===== config.mk =====
export PLATFORM = ihp-sg13g2
export DESIGN_NAME = aes_round_scheduler
export DESIGN_NICKNAME = d
export VERILOG_FILES = /design/src/rtl/aes_round_scheduler.sv
export SDC_FILE = /design/constraint.sdc
export NUM_CORES = 1
export LEC_CHECK = 0
export ABC_AREA = 1
export BUFFER_PORTS_ARGS = -buffer_cell sg13g2_buf_2
export CAP_MARGIN = 20
export CORE_AREA = 18 18 344 347
export DETAILED_ROUTE_END_ITERATION = 12
export DIE_AREA = 0 0 362 365
export GPL_TIMING_DRIVEN = 1
export PLACE_DENSITY = 0.78
export SLEW_MARGIN = 30
export SYNTH_ARGS = -nofsm -noshare
export SYNTH_HDL_FRONTEND = slang
export SYNTH_SLANG_ARGS = --single-unit

===== constraint.sdc =====
create_clock -name clk -period 1.2 [get_ports clk]
set_input_delay 0.24 -clock clk [delete_from_list [all_inputs] [get_ports clk]]
set_output_delay 0.24 -clock clk [all_outputs]
set_load 0.02 [all_outputs]

===== src/rtl/aes_round_scheduler.sv =====
// Recirculating AES round scheduler: admits blocks, issues one datapath pass per cycle, buffers results.
// Latency: round k issued LAT*k cycles after admission; out_valid (NR+1)*LAT+1 cycles after admission.
// Backpressure: admission gated by credits (inflight + buffered < OUT_DEPTH); completions never stall.
module aes_round_scheduler #(
  parameter int LAT       = 4,
  parameter int TAG_W     = 4,
  parameter int OUT_DEPTH = 4
) (
  input  logic             clk,
  input  logic             rst,
  input  logic             in_valid,
  output logic             in_ready,
  input  logic [127:0]     in_data,
  input  logic [TAG_W-1:0] in_tag,
  input  logic             in_mode,
  input  logic [1:0]       in_nr_sel,
  output logic             iss_valid,
  output logic [127:0]     iss_data,
  output logic [3:0]       iss_round,
  output logic             iss_last,
  output logic             iss_mode,
  input  logic [127:0]     ret_data,
  output logic             out_valid,
  input  logic             out_ready,
  output logic [127:0]     out_data,
  output logic [TAG_W-1:0] out_tag,
  output logic             out_mode,
  output logic             busy
);

  localparam int PW   = $clog2(OUT_DEPTH);
  localparam int CW   = PW + 1;
  localparam int SUMW = CW + 1;
  localparam logic [SUMW-1:0] DEPTH_V = SUMW'(OUT_DEPTH);

  // Per-pass bookkeeping travelling alongside the data in the external datapath
  typedef struct packed {
    logic             vld;
    logic [3:0]       round;
    logic [3:0]       nr;
    logic [TAG_W-1:0] tag;
    logic             mode;
  } meta_t;

  typedef struct packed {
    logic [127:0]     data;
    logic [TAG_W-1:0] tag;
    logic             mode;
  } ent_t;

  meta_t         meta_q [LAT];
  meta_t         meta_d;
  meta_t         tail;
  ent_t          mem_q [OUT_DEPTH];
  logic [CW-1:0] inflight_q, inflight_d;
  logic [CW-1:0] fifo_cnt_q, fifo_cnt_d;
  logic [PW-1:0] wr_ptr_q, wr_ptr_d;
  logic [PW-1:0] rd_ptr_q, rd_ptr_d;
  logic [SUMW-1:0] occupancy;
  logic          recirc, done, credit_ok, admit, pop;
  logic [3:0]    adm_nr;

  assign tail      = meta_q[LAT-1];
  assign recirc    = !rst && tail.vld && (tail.round < tail.nr);
  assign done      = !rst && tail.vld && (tail.round == tail.nr);
  assign occupancy = {1'b0, inflight_q} + {1'b0, fifo_cnt_q};
  assign credit_ok = occupancy < DEPTH_V;
  assign in_ready  = !rst && !recirc && credit_ok;
  assign admit     = in_valid && in_ready;
  assign out_valid = (fifo_cnt_q != '0);
  assign pop       = out_valid && out_ready;
  assign busy      = (inflight_q != '0) || (fifo_cnt_q != '0);

  // Output bus reads zero whenever nothing is buffered
  assign out_data  = out_valid ? mem_q[rd_ptr_q].data : '0;
  assign out_tag   = out_valid ? mem_q[rd_ptr_q].tag  : '0;
  assign out_mode  = out_valid ? mem_q[rd_ptr_q].mode : 1'b0;

  // Key-length select to round count; code 3 aliases to AES-128
  always_comb begin
    case (in_nr_sel)
      2'd1:    adm_nr = 4'd12;
      2'd2:    adm_nr = 4'd14;
      default: adm_nr = 4'd10;
    endcase
  end

  // Issue arbitration: returning blocks with rounds left win over new admissions
  always_comb begin
    meta_d   = '0;
    iss_data = in_data;
    if (recirc) begin
      meta_d.vld   = 1'b1;
      meta_d.round = tail.round + 4'd1;
      meta_d.nr    = tail.nr;
      meta_d.tag   = tail.tag;
      meta_d.mode  = tail.mode;
      iss_data     = ret_data;
    end else if (admit) begin
      meta_d.vld   = 1'b1;
      meta_d.round = 4'd0;
      meta_d.nr    = adm_nr;
      meta_d.tag   = in_tag;
      meta_d.mode  = in_mode;
    end
    iss_valid = meta_d.vld;
    iss_round = meta_d.round;
    iss_last  = meta_d.vld && (meta_d.round == meta_d.nr);
    iss_mode  = meta_d.mode;
  end

  // Occupancy counters and FIFO pointer next-state
  always_comb begin
    inflight_d = inflight_q;
    fifo_cnt_d = fifo_cnt_q;
    wr_ptr_d   = wr_ptr_q;
    rd_ptr_d   = rd_ptr_q;
    case ({admit, done})
      2'b10:   inflight_d = inflight_q + CW'(1);
      2'b01:   inflight_d = inflight_q - CW'(1);
      default: inflight_d = inflight_q;
    endcase
    case ({done, pop})
      2'b10:   fifo_cnt_d = fifo_cnt_q + CW'(1);
      2'b01:   fifo_cnt_d = fifo_cnt_q - CW'(1);
      default: fifo_cnt_d = fifo_cnt_q;
    endcase
    if (done) wr_ptr_d = wr_ptr_q + PW'(1);
    if (pop)  rd_ptr_d = rd_ptr_q + PW'(1);
  end

  // Metadata delay line and counters; reset discards every in-flight and buffered block
  always_ff @(posedge clk) begin
    if (rst) begin
      for (int i = 0; i < LAT; i++) meta_q[i] <= '0;
      inflight_q <= '0;
      fifo_cnt_q <= '0;
      wr_ptr_q   <= '0;
      rd_ptr_q   <= '0;
    end else begin
      meta_q[0] <= meta_d;
      for (int i = 1; i < LAT; i++) meta_q[i] <= meta_q[i-1];
      inflight_q <= inflight_d;
      fifo_cnt_q <= fifo_cnt_d;
      wr_ptr_q   <= wr_ptr_d;
      rd_ptr_q   <= rd_ptr_d;
    end
  end

  // Completed block captured straight from the datapath return bus
  always_ff @(posedge clk) begin
    if (done) begin
      mem_q[wr_ptr_q].data <= ret_data;
      mem_q[wr_ptr_q].tag  <= tail.tag;
      mem_q[wr_ptr_q].mode <= tail.mode;
    end
  end

endmodule


==> impl_results.md, run 1 <==
- Status: complete, but fails checks
- Failing checks: max-fanout violations, negative setup slack
- Max clock buf depth: 3
- CP Cell Sequence: nor2_2 -> o21ai_1 -> nand3_1 -> nand3_1 -> buf_8 -> nand3_1 -> o21ai_1 -> buf_2 -> xor2_1 -> nor2_2 -> buf_8
- Synth top area share: 54.89%
- Fin nets: 5380
- Predominant post-synthesis flop cell: dfrbpq_1
- Worst-Margin Slew: 0.2763 ns
- Number of unique standard cell types used by synthesis: 26
- CTS Buf Count: 92
- Crit Path Class: register to output pin
- Fillers: 3131
- CP max FO: 6
- CTS hold repair buffers: 0
- DR iter-0 viols: 3620
- Leak Pwr: 2.330 uW
- Max-slew violation count: 0
- Detailed Route WL: 184.9 mm
- Vias per cell: 6.491
- Initial core utilization: 50.62%
- Max stage delay cell, worst path: dfrbpq_1
- Vias in the first global route: 29496
- Worst skew pair latency: 0.34 ns
- Metal2 WL: 90.00 mm
- GPL Wtd Cong: 0.6040
- Top cells by count, synth: o21ai_1, nand2_1, dfrbpq_1, inv_1, a21oi_1
- First-pass GRT wire length: 226.9 mm
- Top-count cell post-synth: o21ai_1
- Cell Area, Synth: 0.05355 sq mm
- Final worst path period share: 179.6%
- Fin crit period: 2.155 ns
- Area Overhead vs Synth: 59.97%
- FF+latch count, synth: 600
- Pins over their fanout limit: 1
- Metal4 wire length: 21.74 mm
- Die Area: 0.1321 sq mm
- CP Launch Type: register
- Antenna violations before repair: 1
- Pin count of the biggest net entering global routing: 17
- Synthesized area per cell: 15.57 sq um
- # H-tree levels: 4
- GR Util All Layers: 14.66%
- WL/cell: 36.15 um
- Synth area leaders: dfrbpq_1, o21ai_1, nand2_1
- Setup_tns: -365.22 ns
- DRT Pass-1 Iters: 5
- Power Dens Cells: 814.1 mW/mm^2
- Crit path DAT: 1.91 ns
- Fmax: 464.1 MHz
- Drc violations: 0
- Wire length on Metal3: 72.86 mm
- Rel. slew slack: 88.98%
- Detail Route Antenna Nets: 0
- Die Y: 365 um
- DP HPWL: 94.30 mm
- Clock transition at the registers of the reported paths: 0.03 ns
- Core area: 0.1058 sq mm
- Yosys warns: 1
- Hold Vio Cnt, Final: 0
- Sequential cell area: 0.02941 sq mm
- Maxcap violations: 0
- Pre-CTS WS: -0.4547 ns
- Tap cells: 0
- CP dominant cell by count: nand3_1
- Worst IR Drop VDD: 0.04029 V
- I/O pins: 538
- # clock sinks: 600
- Rows: 86
- RSZ-0062 raised after global routing: yes
- Max Clock Skew: 0.01383 ns
- CP endpoint kind: output pin
- CTS tree: built
- Synth area leader: dfrbpq_1
- Antenna Diode Count: 0
- Post-synthesis sequential area ratio: 54.89%
- Share of cells above drive strength 1: 29.73%
- I/O Buffers: 537
- Worst hold path type: primary input to register
- Final setup fails: 824
- DIE WIDTH: 362 um
- PnR worst setup slack: -0.9548 ns
- Multi-input logic area: 0.02095 sq mm
- Root Driver: buf_16
- Congestion Overflow GR: 0
- Max incr delay on CP: 0.24 ns
- Post-synthesis cell count: 3439
- Via count: 33208
- WP data required: 0.96 ns
registers in the layout, indices dropped and copies added, names as in the netlist, named ones only:
register and flops:
mem_q 532, wr_ptr_q 2, meta_q 56, inflight_q 3, rd_ptr_q 2, fifo_cnt_q 3
layout by cell type, fill, tap and decap left out, drive strengths merged, types with 2 or more instances in the layout:
cell type	Yosys	routed
o21ai	806	806
dfrbpq	600	600
nand2	691	691
nor2	26	26
tiehi	1	600
a21oi	272	272
nand3	142	142
and2	2	2
xnor2	4	4
xor2	3	3
nor3	10	10
buf	273	1351
nor2b	51	51
inv	286	286
nand2b	268	268
nand3b	3	3
through the flow:
stage                     cell area, sq um  utilization [%]  cells  power, uW  hold WS, ns
after global placement               67690            63.98   4895      42230       0.2468
after detailed placement             67720            64.01   4899      42460       0.2483
final                                85670            80.97   5116      69740      0.07716
after floorplan                      58830                -   4038      35720       0.2464
after CTS                            82600            78.07   5069      66680      0.01736
after global routing                 85670            80.97   5116      71270      0.01193
layout make-up:
cell class	count	share of cell area (%)
Clock buffer	97	5.136
Inverter	286	1.889
Multi-Input combinational cell	2279	24.45
Sequential cell	600	34.33
Tie cell	600	5.083
Timing Repair Buffer	1254	29.11
path summary, 6_finish.rpt:
path                startpoint             to  slack, ns  cells after the start
hold reg to reg   meta_q[0][5]   meta_q[1][5]       0.26                      1
hold / removal       in_tag[1]   meta_q[0][2]       0.08                      3
setup / recovery  meta_q[3][9]       iss_last      -0.95                     11
setup reg to reg  meta_q[3][9]  inflight_q[2]      -0.57                     15
layer usage:
layer   track usage [%]  part of all wire (%)  vias to the layer above
Metal1                -                     -                    14531
Metal2            37.41                    49                    15829
Metal5          0.07698                  0.18                        -
Metal4           0.9740                    12                       56
Metal3            21.92                    39                     2792
power breakdown:
group | switching, uW | total [uW] | internal [uW]
clock | 6660 | 18400 | 11700
sequential | 559 | 29400 | 28800
combinational | 10600 | 21900 | 11300
timing repair:
action | in CTS | in global routing
endpoints found under the setup margin | 821 | 825
pin swaps | 36 | 38
resized for setup | 904 | 263
setup buffers | 79 | 71
worst max-delay path, delay by kind of cell, from the launching register on:
kind	cells	cell delay, ns
flops	1	0.24
compound gates	2	0.27
xor+xnor	1	0.15
simple gates	5	0.57
buf+inv	3	0.33
cell families after synthesis:
| family | count (synthesis) | synth area share, % |
|---|---|---|
| AO/OA/AOI/OAI | 1079 | 18.29 |
| other | 1 | 0.01355 |
| buffers and inverters | 559 | 8.759 |
| XOR/XNOR | 7 | 0.1897 |
| AND/OR/NAND/NOR | 1193 | 17.86 |
| flip-flops | 600 | 54.89 |
Note: power is estimated with default switching activity, not from simulation.
==> inputs of run 2 (changes only) <==
- RECOVER_POWER: default -> 100
- SKIP_CTS_REPAIR_TIMING: default -> 1
==> run 2 against run 1 <==
Net effect:
- the flow still finishes with violations (max-fanout violations, negative setup slack)
- highest routed layer unchanged
- sequential share of layout area grew 3.1 points
- fmax grew 13%
- combinational power shrank 8%
- global-route usage shrank 3.1 points
- critical path type unchanged
==> impl_results.md, run 2 (same netlist as run 1, synthesis figures left out) <==
- CP Cell Sequence: inv_4 -> nor2_2 -> o21ai_1 -> nand3_1 -> nand3_1 -> buf_2 -> buf_8 -> buf_16 -> buf_16 -> o21ai_1 -> buf_2
- Critical hold path startpoint: in_tag[1]
- WP data required: 0.96 ns (about the same)
- PnR worst setup slack: -0.7151 ns (+0.2397 ns)
- Die Area: 0.1321 sq mm (unchanged)
- Power Dens Cells: 857.2 mW/mm^2 (+5.3%)
- # clock sinks: 600 (unchanged)
- CP endpoint kind: output pin
- Final setup fails: 824 (unchanged)
- Crit Path Class: register to output pin
- Area Overhead vs Synth: 46.71%
- Core Util, Final: 74.26% (-6.7 points)
- CTS tree: built
- Min-Delay Endpoint: meta_q[0][2]
- Die Y: 365 um (unchanged)
- Antenna violations before repair: 1 (unchanged)
- Fillers: 4129 (+32%)
- Pre-CTS WS: -0.4547 ns (unchanged)
- Crit path DAT: 1.68 ns (-0.23 ns)
- Rel. slew slack: 90.02% (+1.0 points)
- Max incr delay on CP: 0.19 ns (-0.05 ns)
- R2r setup slk: -0.56 ns (about the same)
- Metal2 WL: 70.83 mm (-21%)
- Max Clock Skew: 0.01919 ns (+0.005365 ns)
- I/O pins: 538 (unchanged)
- Detail Route Antenna Nets: 0 (unchanged)
- CTS Buf Count: 92 (unchanged)
- # H-tree levels: 4 (unchanged)
- First-pass GRT wire length: 183.1 mm (-19%)
- Share of cells above drive strength 1: 26.84% (-2.9 points)
- Commonest non-fill, non-tap cells in the layout: o21ai_1, tiehi, dfrbpq_1
- Congestion Overflow GR: 0 (unchanged)
- Hold Path Stages: 3 (unchanged)
- Leak Pwr: 2.491 uW (+6.9%)
- Detailed Route WL: 135.2 mm (-27%)
- Rows: 86 (unchanged)
- Final worst path period share: 159.6% (-20 points)
- Pins over their fanout limit: 1 (unchanged)
- Max-slew violation count: 0 (unchanged)
- Initial core utilization: 50.62% (unchanged)
- Fin crit period: 1.915 ns (-0.2397 ns)
- Via count: 28034 (-16%)
- Max reg flops: 532 (unchanged)
- Largest regs: mem_q x532, meta_q x56
- WL/cell: 26.83 um (-26%)
- Hold Vio Cnt, Final: 0 (unchanged)
- Wire length on Metal3: 59.55 mm (-18%)
- Placed instance area: 0.06772 sq mm (unchanged)
- Core area: 0.1058 sq mm (unchanged)
- DIE WIDTH: 362 um (unchanged)
- Metal4 wire length: 4.792 mm (-78%)
- Failing checks: max-fanout violations, negative setup slack
- RR Startpoint: fifo_cnt_q[1]
- Fmax: 522.2 MHz (+13%)
- Fin nets: 5305 (-1.4%)
- DRT Pass-1 Iters: 5 (unchanged)
- Tap cells: 0 (unchanged)
- CP Launch Type: register
- Worst skew pair latency: 0.35 ns (about the same)
- Root Driver: buf_16
- I/O Buffers: 537 (unchanged)
- Vias per cell: 5.561 (-14%)
- RSZ-0062 raised after global routing: yes
- CP max FO: 8 (+2)
- Largest Register: mem_q
- DR iter-0 viols: 1634 (-55%)
- Worst IR Drop VDD: 0.03674 V (-8.8%)
- Status: complete, but fails checks
- Design Area, Final: 0.07857 sq mm (-8.3%)
- Clock transition at the registers of the reported paths: 0.03 ns (about the same)
- Worst hold path type: primary input to register
- Most common cell after layout, fill and taps aside: o21ai_1
- GR Util All Layers: 11.57% (-3.1 points)
- Worst hold slack: 0.1051 ns (+0.02794 ns)
- Setup_tns: -291.62 ns (+73.59 ns)
- Worst-Margin Slew: 0.2502 ns (-0.02606 ns)
- DP HPWL: 94.30 mm (unchanged)
- Antenna Diode Count: 0 (unchanged)
- R2r worst-path depth: 17 (+2)
- R2r endpoint: fifo_cnt_q[2]
- GPL Wtd Cong: 0.6040 (unchanged)
- Max clock buf depth: 3 (unchanged)
- Max stage delay cell, worst path: dfrbpq_2
- Maxcap violations: 0 (unchanged)
- Pin count of the biggest net entering global routing: 17 (unchanged)
- Vias in the first global route: 26879 (-8.9%)
- Drc violations: 0 (unchanged)
## run 2: worst max path at each step
stage / startpoint / endpoint / slack [ns] / depth (start not counted)
after floorplan: rst / iss_last / -0.17 / 11
after global placement: meta_q[3][8] / iss_data[0] / -0.43 / 12
after detailed placement: meta_q[3][12] / iss_data[0] / -0.45 / 13
after CTS: meta_q[3][10] / iss_data[0] / -0.87 / 13
after global routing: meta_q[3][10] / iss_last / -0.87 / 13
final: meta_q[3][5] / iss_data[107] / -0.72 / 11
## run 2: metal layers
metal / up-vias / GRT usage [%] / part of all wire [%]
Metal2: 12826 / 26.76 / 52
Metal1: 14340 / - / -
Metal3: 858 / 20.10 / 44
Metal4: 10 / 0.05160 / 3.5
Metal5: - / 0 / 0.059
## run 2: critical path: cells and delay by family, from the launching register on
family                 cells  cell delay, ns
buffers and inverters      6            0.62
AND/OR/NAND/NOR            3            0.30
AO/OA/AOI/OAI              2            0.22
flip-flops                 1            0.19
## run 2: where the power goes
group	switching, uW	internal, uW	total [uW]
clock network	6140	11700	17900
registers	420	28800	29300
logic	9390	10800	20200
## run 2: per-stage QoR
stage          std cells  total power, uW
3_5_place_dp        4899            42460
3_3_place_gp        4895            42230
5_1_grt             5041            69320
2_1_floorplan       4038            35720
4_1_cts             4996            60300
6_report            5041            67350
## run 2: final cells by class
class	count	area (sq um)	share of cell area, %
Timing Repair Buffer	1179	18130	23.08
Multi-Input combinational cell	2279	20660	26.30
Inverter	286	1613	2.053
Clock buffer	97	4400	5.600
Sequential cell	600	29410	37.43
Tie cell	600	4355	5.543
==> inputs of run 3 (changes only) <==
- CORE_AREA: 18 18 344 347 -> 18 18 316 319
- DIE_AREA: 0 0 362 365 -> 0 0 334 337
- PLACE_DENSITY: 0.78 -> 0.88
- SKIP_LAST_GASP: default -> 1
- clock period: 1.2 -> 2.4 ns (I/O delays scaled with it)
==> run 3 against run 2 <==
Net effect:
- the run ends with max-fanout violations unresolved
- non-clock buffer count fell by 198
- design area fell by 14%
- via count fell by 3.0%
- sequential share of layout area rose by 6.1 points
- count of clock-buffer cells in the layout did not move
- sequential power fell by 50%
- core utilization rose by 1.7 points
- combinational power fell by 73%
- routed wire length fell by 12%
==> impl_results.md, run 3 (same netlist as run 1, synthesis figures left out) <==
- Worst skew pair latency: 0.33 ns (-0.02 ns)
- R2r worst-path depth: 9 (-8)
- Commonest non-fill, non-tap cells in the layout: o21ai_1, nand2_1, tiehi
- Worst hold path type: register to register
- Max reg flops: 532 (unchanged)
- Worst IR Drop VDD: 0.008381 V (-77%)
- Rel. slew slack: 90.26% (+0.24 points)
- I/O Buffers: 537 (unchanged)
- Hold Path Stages: 1 (-2)
- Root Driver: buf_16
- DIE WIDTH: 334 um (-7.7%)
- Final worst path period share: 96.47%
- DRT Pass-1 Iters: 5 (unchanged)
- Critical hold path startpoint: meta_q[0][13]
- Combinational share of power: 18.7% (-11 points)
- Buf/Inv on CP: 7 (+1)
- Clock transition at the registers of the reported paths: 0.02 ns (about the same)
- Fmax: 431.9 MHz
- Max incr delay on CP: 0.24 ns (+0.05 ns)
- Largest Register: mem_q
- Rows: 79 (-8.1%)
- RSZ-0062 raised after global routing: yes
- Initial core utilization: 60.26% (+9.6 points)
- Crit Path Class: primary input to output pin
- Max clock buf depth: 3 (unchanged)
- Power Internal: 22150 uW (-57%)
- Power, Total: 28880 uW (-57%)
- Area Overhead vs Synth: 26.13%
- Clk network pwr share: 30.6% (+4.1 points)
- Crit path DAT: 1.84 ns (+0.16 ns)
- CTS Buf Count: 92 (unchanged)
- Sw power: 6722 uW (-58%)
- Die Area: 0.1126 sq mm (-15%)
- CP Cell Sequence: buf_1 -> inv_4 -> nand2_2 -> a21oi_1 -> nand3_1 -> buf_8 -> buf_2 -> buf_4 -> buf_2 -> o21ai_1 -> buf_2
- Fin nets: 5107 (-3.7%)
- Crit path depth: 11 (unchanged)
- Switching Share: 23.28% (-0.41 points)
- Core area: 0.08887 sq mm (-16%)
- Vias in the first global route: 26443 (-1.6%)
- Via count: 27206 (-3.0%)
- CP dominant cell by count: buf_2
- Placed cells: 4743 (-3.2%)
- Critical Path Start: rst
- Fillers: 3660 (-11%)
- Most common cell after layout, fill and taps aside: o21ai_1
- R2r setup slk: 0.48 ns (+1.04 ns)
- Congestion Overflow GR: 0 (unchanged)
- Detail Route Antenna Nets: 0 (unchanged)
- Antenna violations before repair: 0 (-1)
- GPL Wtd Cong: 0.5540 (-8.3%)
- Pre-CTS WS: 0.2200 ns (+0.6747 ns)
- RR Startpoint: meta_q[3][9]
- CTS tree: built
- Status: complete, but fails checks
- GR Util All Layers: 13.25% (+1.7 points)
- DR iter-0 viols: 1704 (+4.3%)
- Final setup fails: 0 (-100%)
- First-pass GRT wire length: 180.9 mm (-1.2%)
- Tap cells: 0 (unchanged)
- Share of cells above drive strength 1: 14.78% (-12 points)
- Leak Pwr: 1.810 uW (-27%)
- CP max FO: 8 (unchanged)
- Min-Delay Endpoint: meta_q[1][13]
- Multi-input logic area: 0.01946 sq mm (-5.8%)
- CP endpoint kind: output pin
- Largest regs: mem_q x532, meta_q x56
- WP data required: 1.92 ns (+0.96 ns)
- Pins over their fanout limit: 1 (unchanged)
- R2r endpoint: mem_q[1][41]
- DP HPWL: 90.00 mm (-4.6%)
- I/O pins: 538 (unchanged)
- Die Y: 337 um (-7.7%)
- # clock sinks: 600 (unchanged)
- Fin crit period: 2.315 ns
- PnR worst setup slack: 0.08463 ns (+0.7997 ns)
- WL/cell: 24.50 um (-8.7%)
- Max Clock Skew: 0.008696 ns (-0.01049 ns)
- Antenna Diode Count: 0 (unchanged)
- # H-tree levels: 4 (unchanged)
- Flop pwr share: 50.7% (+7.2 points)
- Non-filler instance count after layout: 4843 (-3.9%)
- Sequential cell area: 0.02940 sq mm (about the same)
- Max stage delay cell, worst path: nand3_1
- CP Launch Type: primary input
- Power Dens Cells: 427.5 mW/mm^2 (-50%)
- Kind of cell adding the most delay to the critical path: buffers and inverters
- Pin count of the biggest net entering global routing: 17 (unchanged)
- Detailed Route WL: 118.7 mm (-12%)
- Vias per cell: 5.618 (+1.0%)
- Worst-Margin Slew: 0.2443 ns (-0.005927 ns)
- Max-slew violation count: 0 (unchanged)
- Maxcap violations: 0 (unchanged)
- Failing checks: max-fanout violations
- Drc violations: 0 (unchanged)
- Hold Vio Cnt, Final: 0 (unchanged)
- Core Util, Final: 76.00% (+1.7 points)
- Worst hold slack: 0.2537 ns (+0.1486 ns)
run 3: cell types whose count changed in the layout (fill, tap and decap cells not counted), moves of 106 or more:
cell     before  now
buf_1       208  380
nand2_1     582  688
nand2_2     109    3
a21oi_1     129  272
buf_8       259    5
a21oi_2     143    0
run 3: power groups by stage:
stage          clock [uW]  combinational (uW)  sequential [uW]
2_1_floorplan           0                3210            14600
3_3_place_gp            0                5190            14700
3_5_place_dp            0                5310            14700
4_1_cts              8850                5390            14600
5_1_grt              9210                5940            14700
6_report             8830                5410            14600
run 3: how the worst max path moves through the flow:
| stage | to |
|---|---|
| floorplan | iss_last |
| global placement | iss_last |
| detailed placement | iss_last |
| CTS | iss_last |
| global route | iss_last |
| finish | iss_data[124] |
run 3: worst register-to-register path: stages, from the launching register on:
cell and delay, ns:
dfrbpq_1 0.28, xor2_1 0.17, nor3_1 0.11, nand2_1 0.24
nor2_2 0.16, nand2b_2 0.19, buf_4 0.18, buf_1 0.16
buf_1 0.15, o21ai_1 0.13
run 3: area by class of cell:
type	instances	share of cell area [%]
clock buffers	97	6.514
inverters	286	2.340
multi-input cells	2279	28.81
flip-flops and latches	600	43.53
tie cells	600	6.447
repair buffers	981	12.36
run 3: metrics by stage:
step           area (sq um)  setup TNS, ns
2_1_floorplan         57900              0
3_3_place_gp          63050              0
3_5_place_dp          63050              0
4_1_cts               67450        -0.6839
5_1_grt               67540        -0.1916
6_report              67540              0
run 3: layer usage:
metal	GRT usage [%]	wire, um	vias to the layer above	part of all wire (%)
Metal5	0	4	-	0.0034
Metal4	0.6810	6388	2	5.4
Metal3	19.22	47370	952	40
Metal2	34.90	64920	12343	55
Metal1	-	-	13909	-
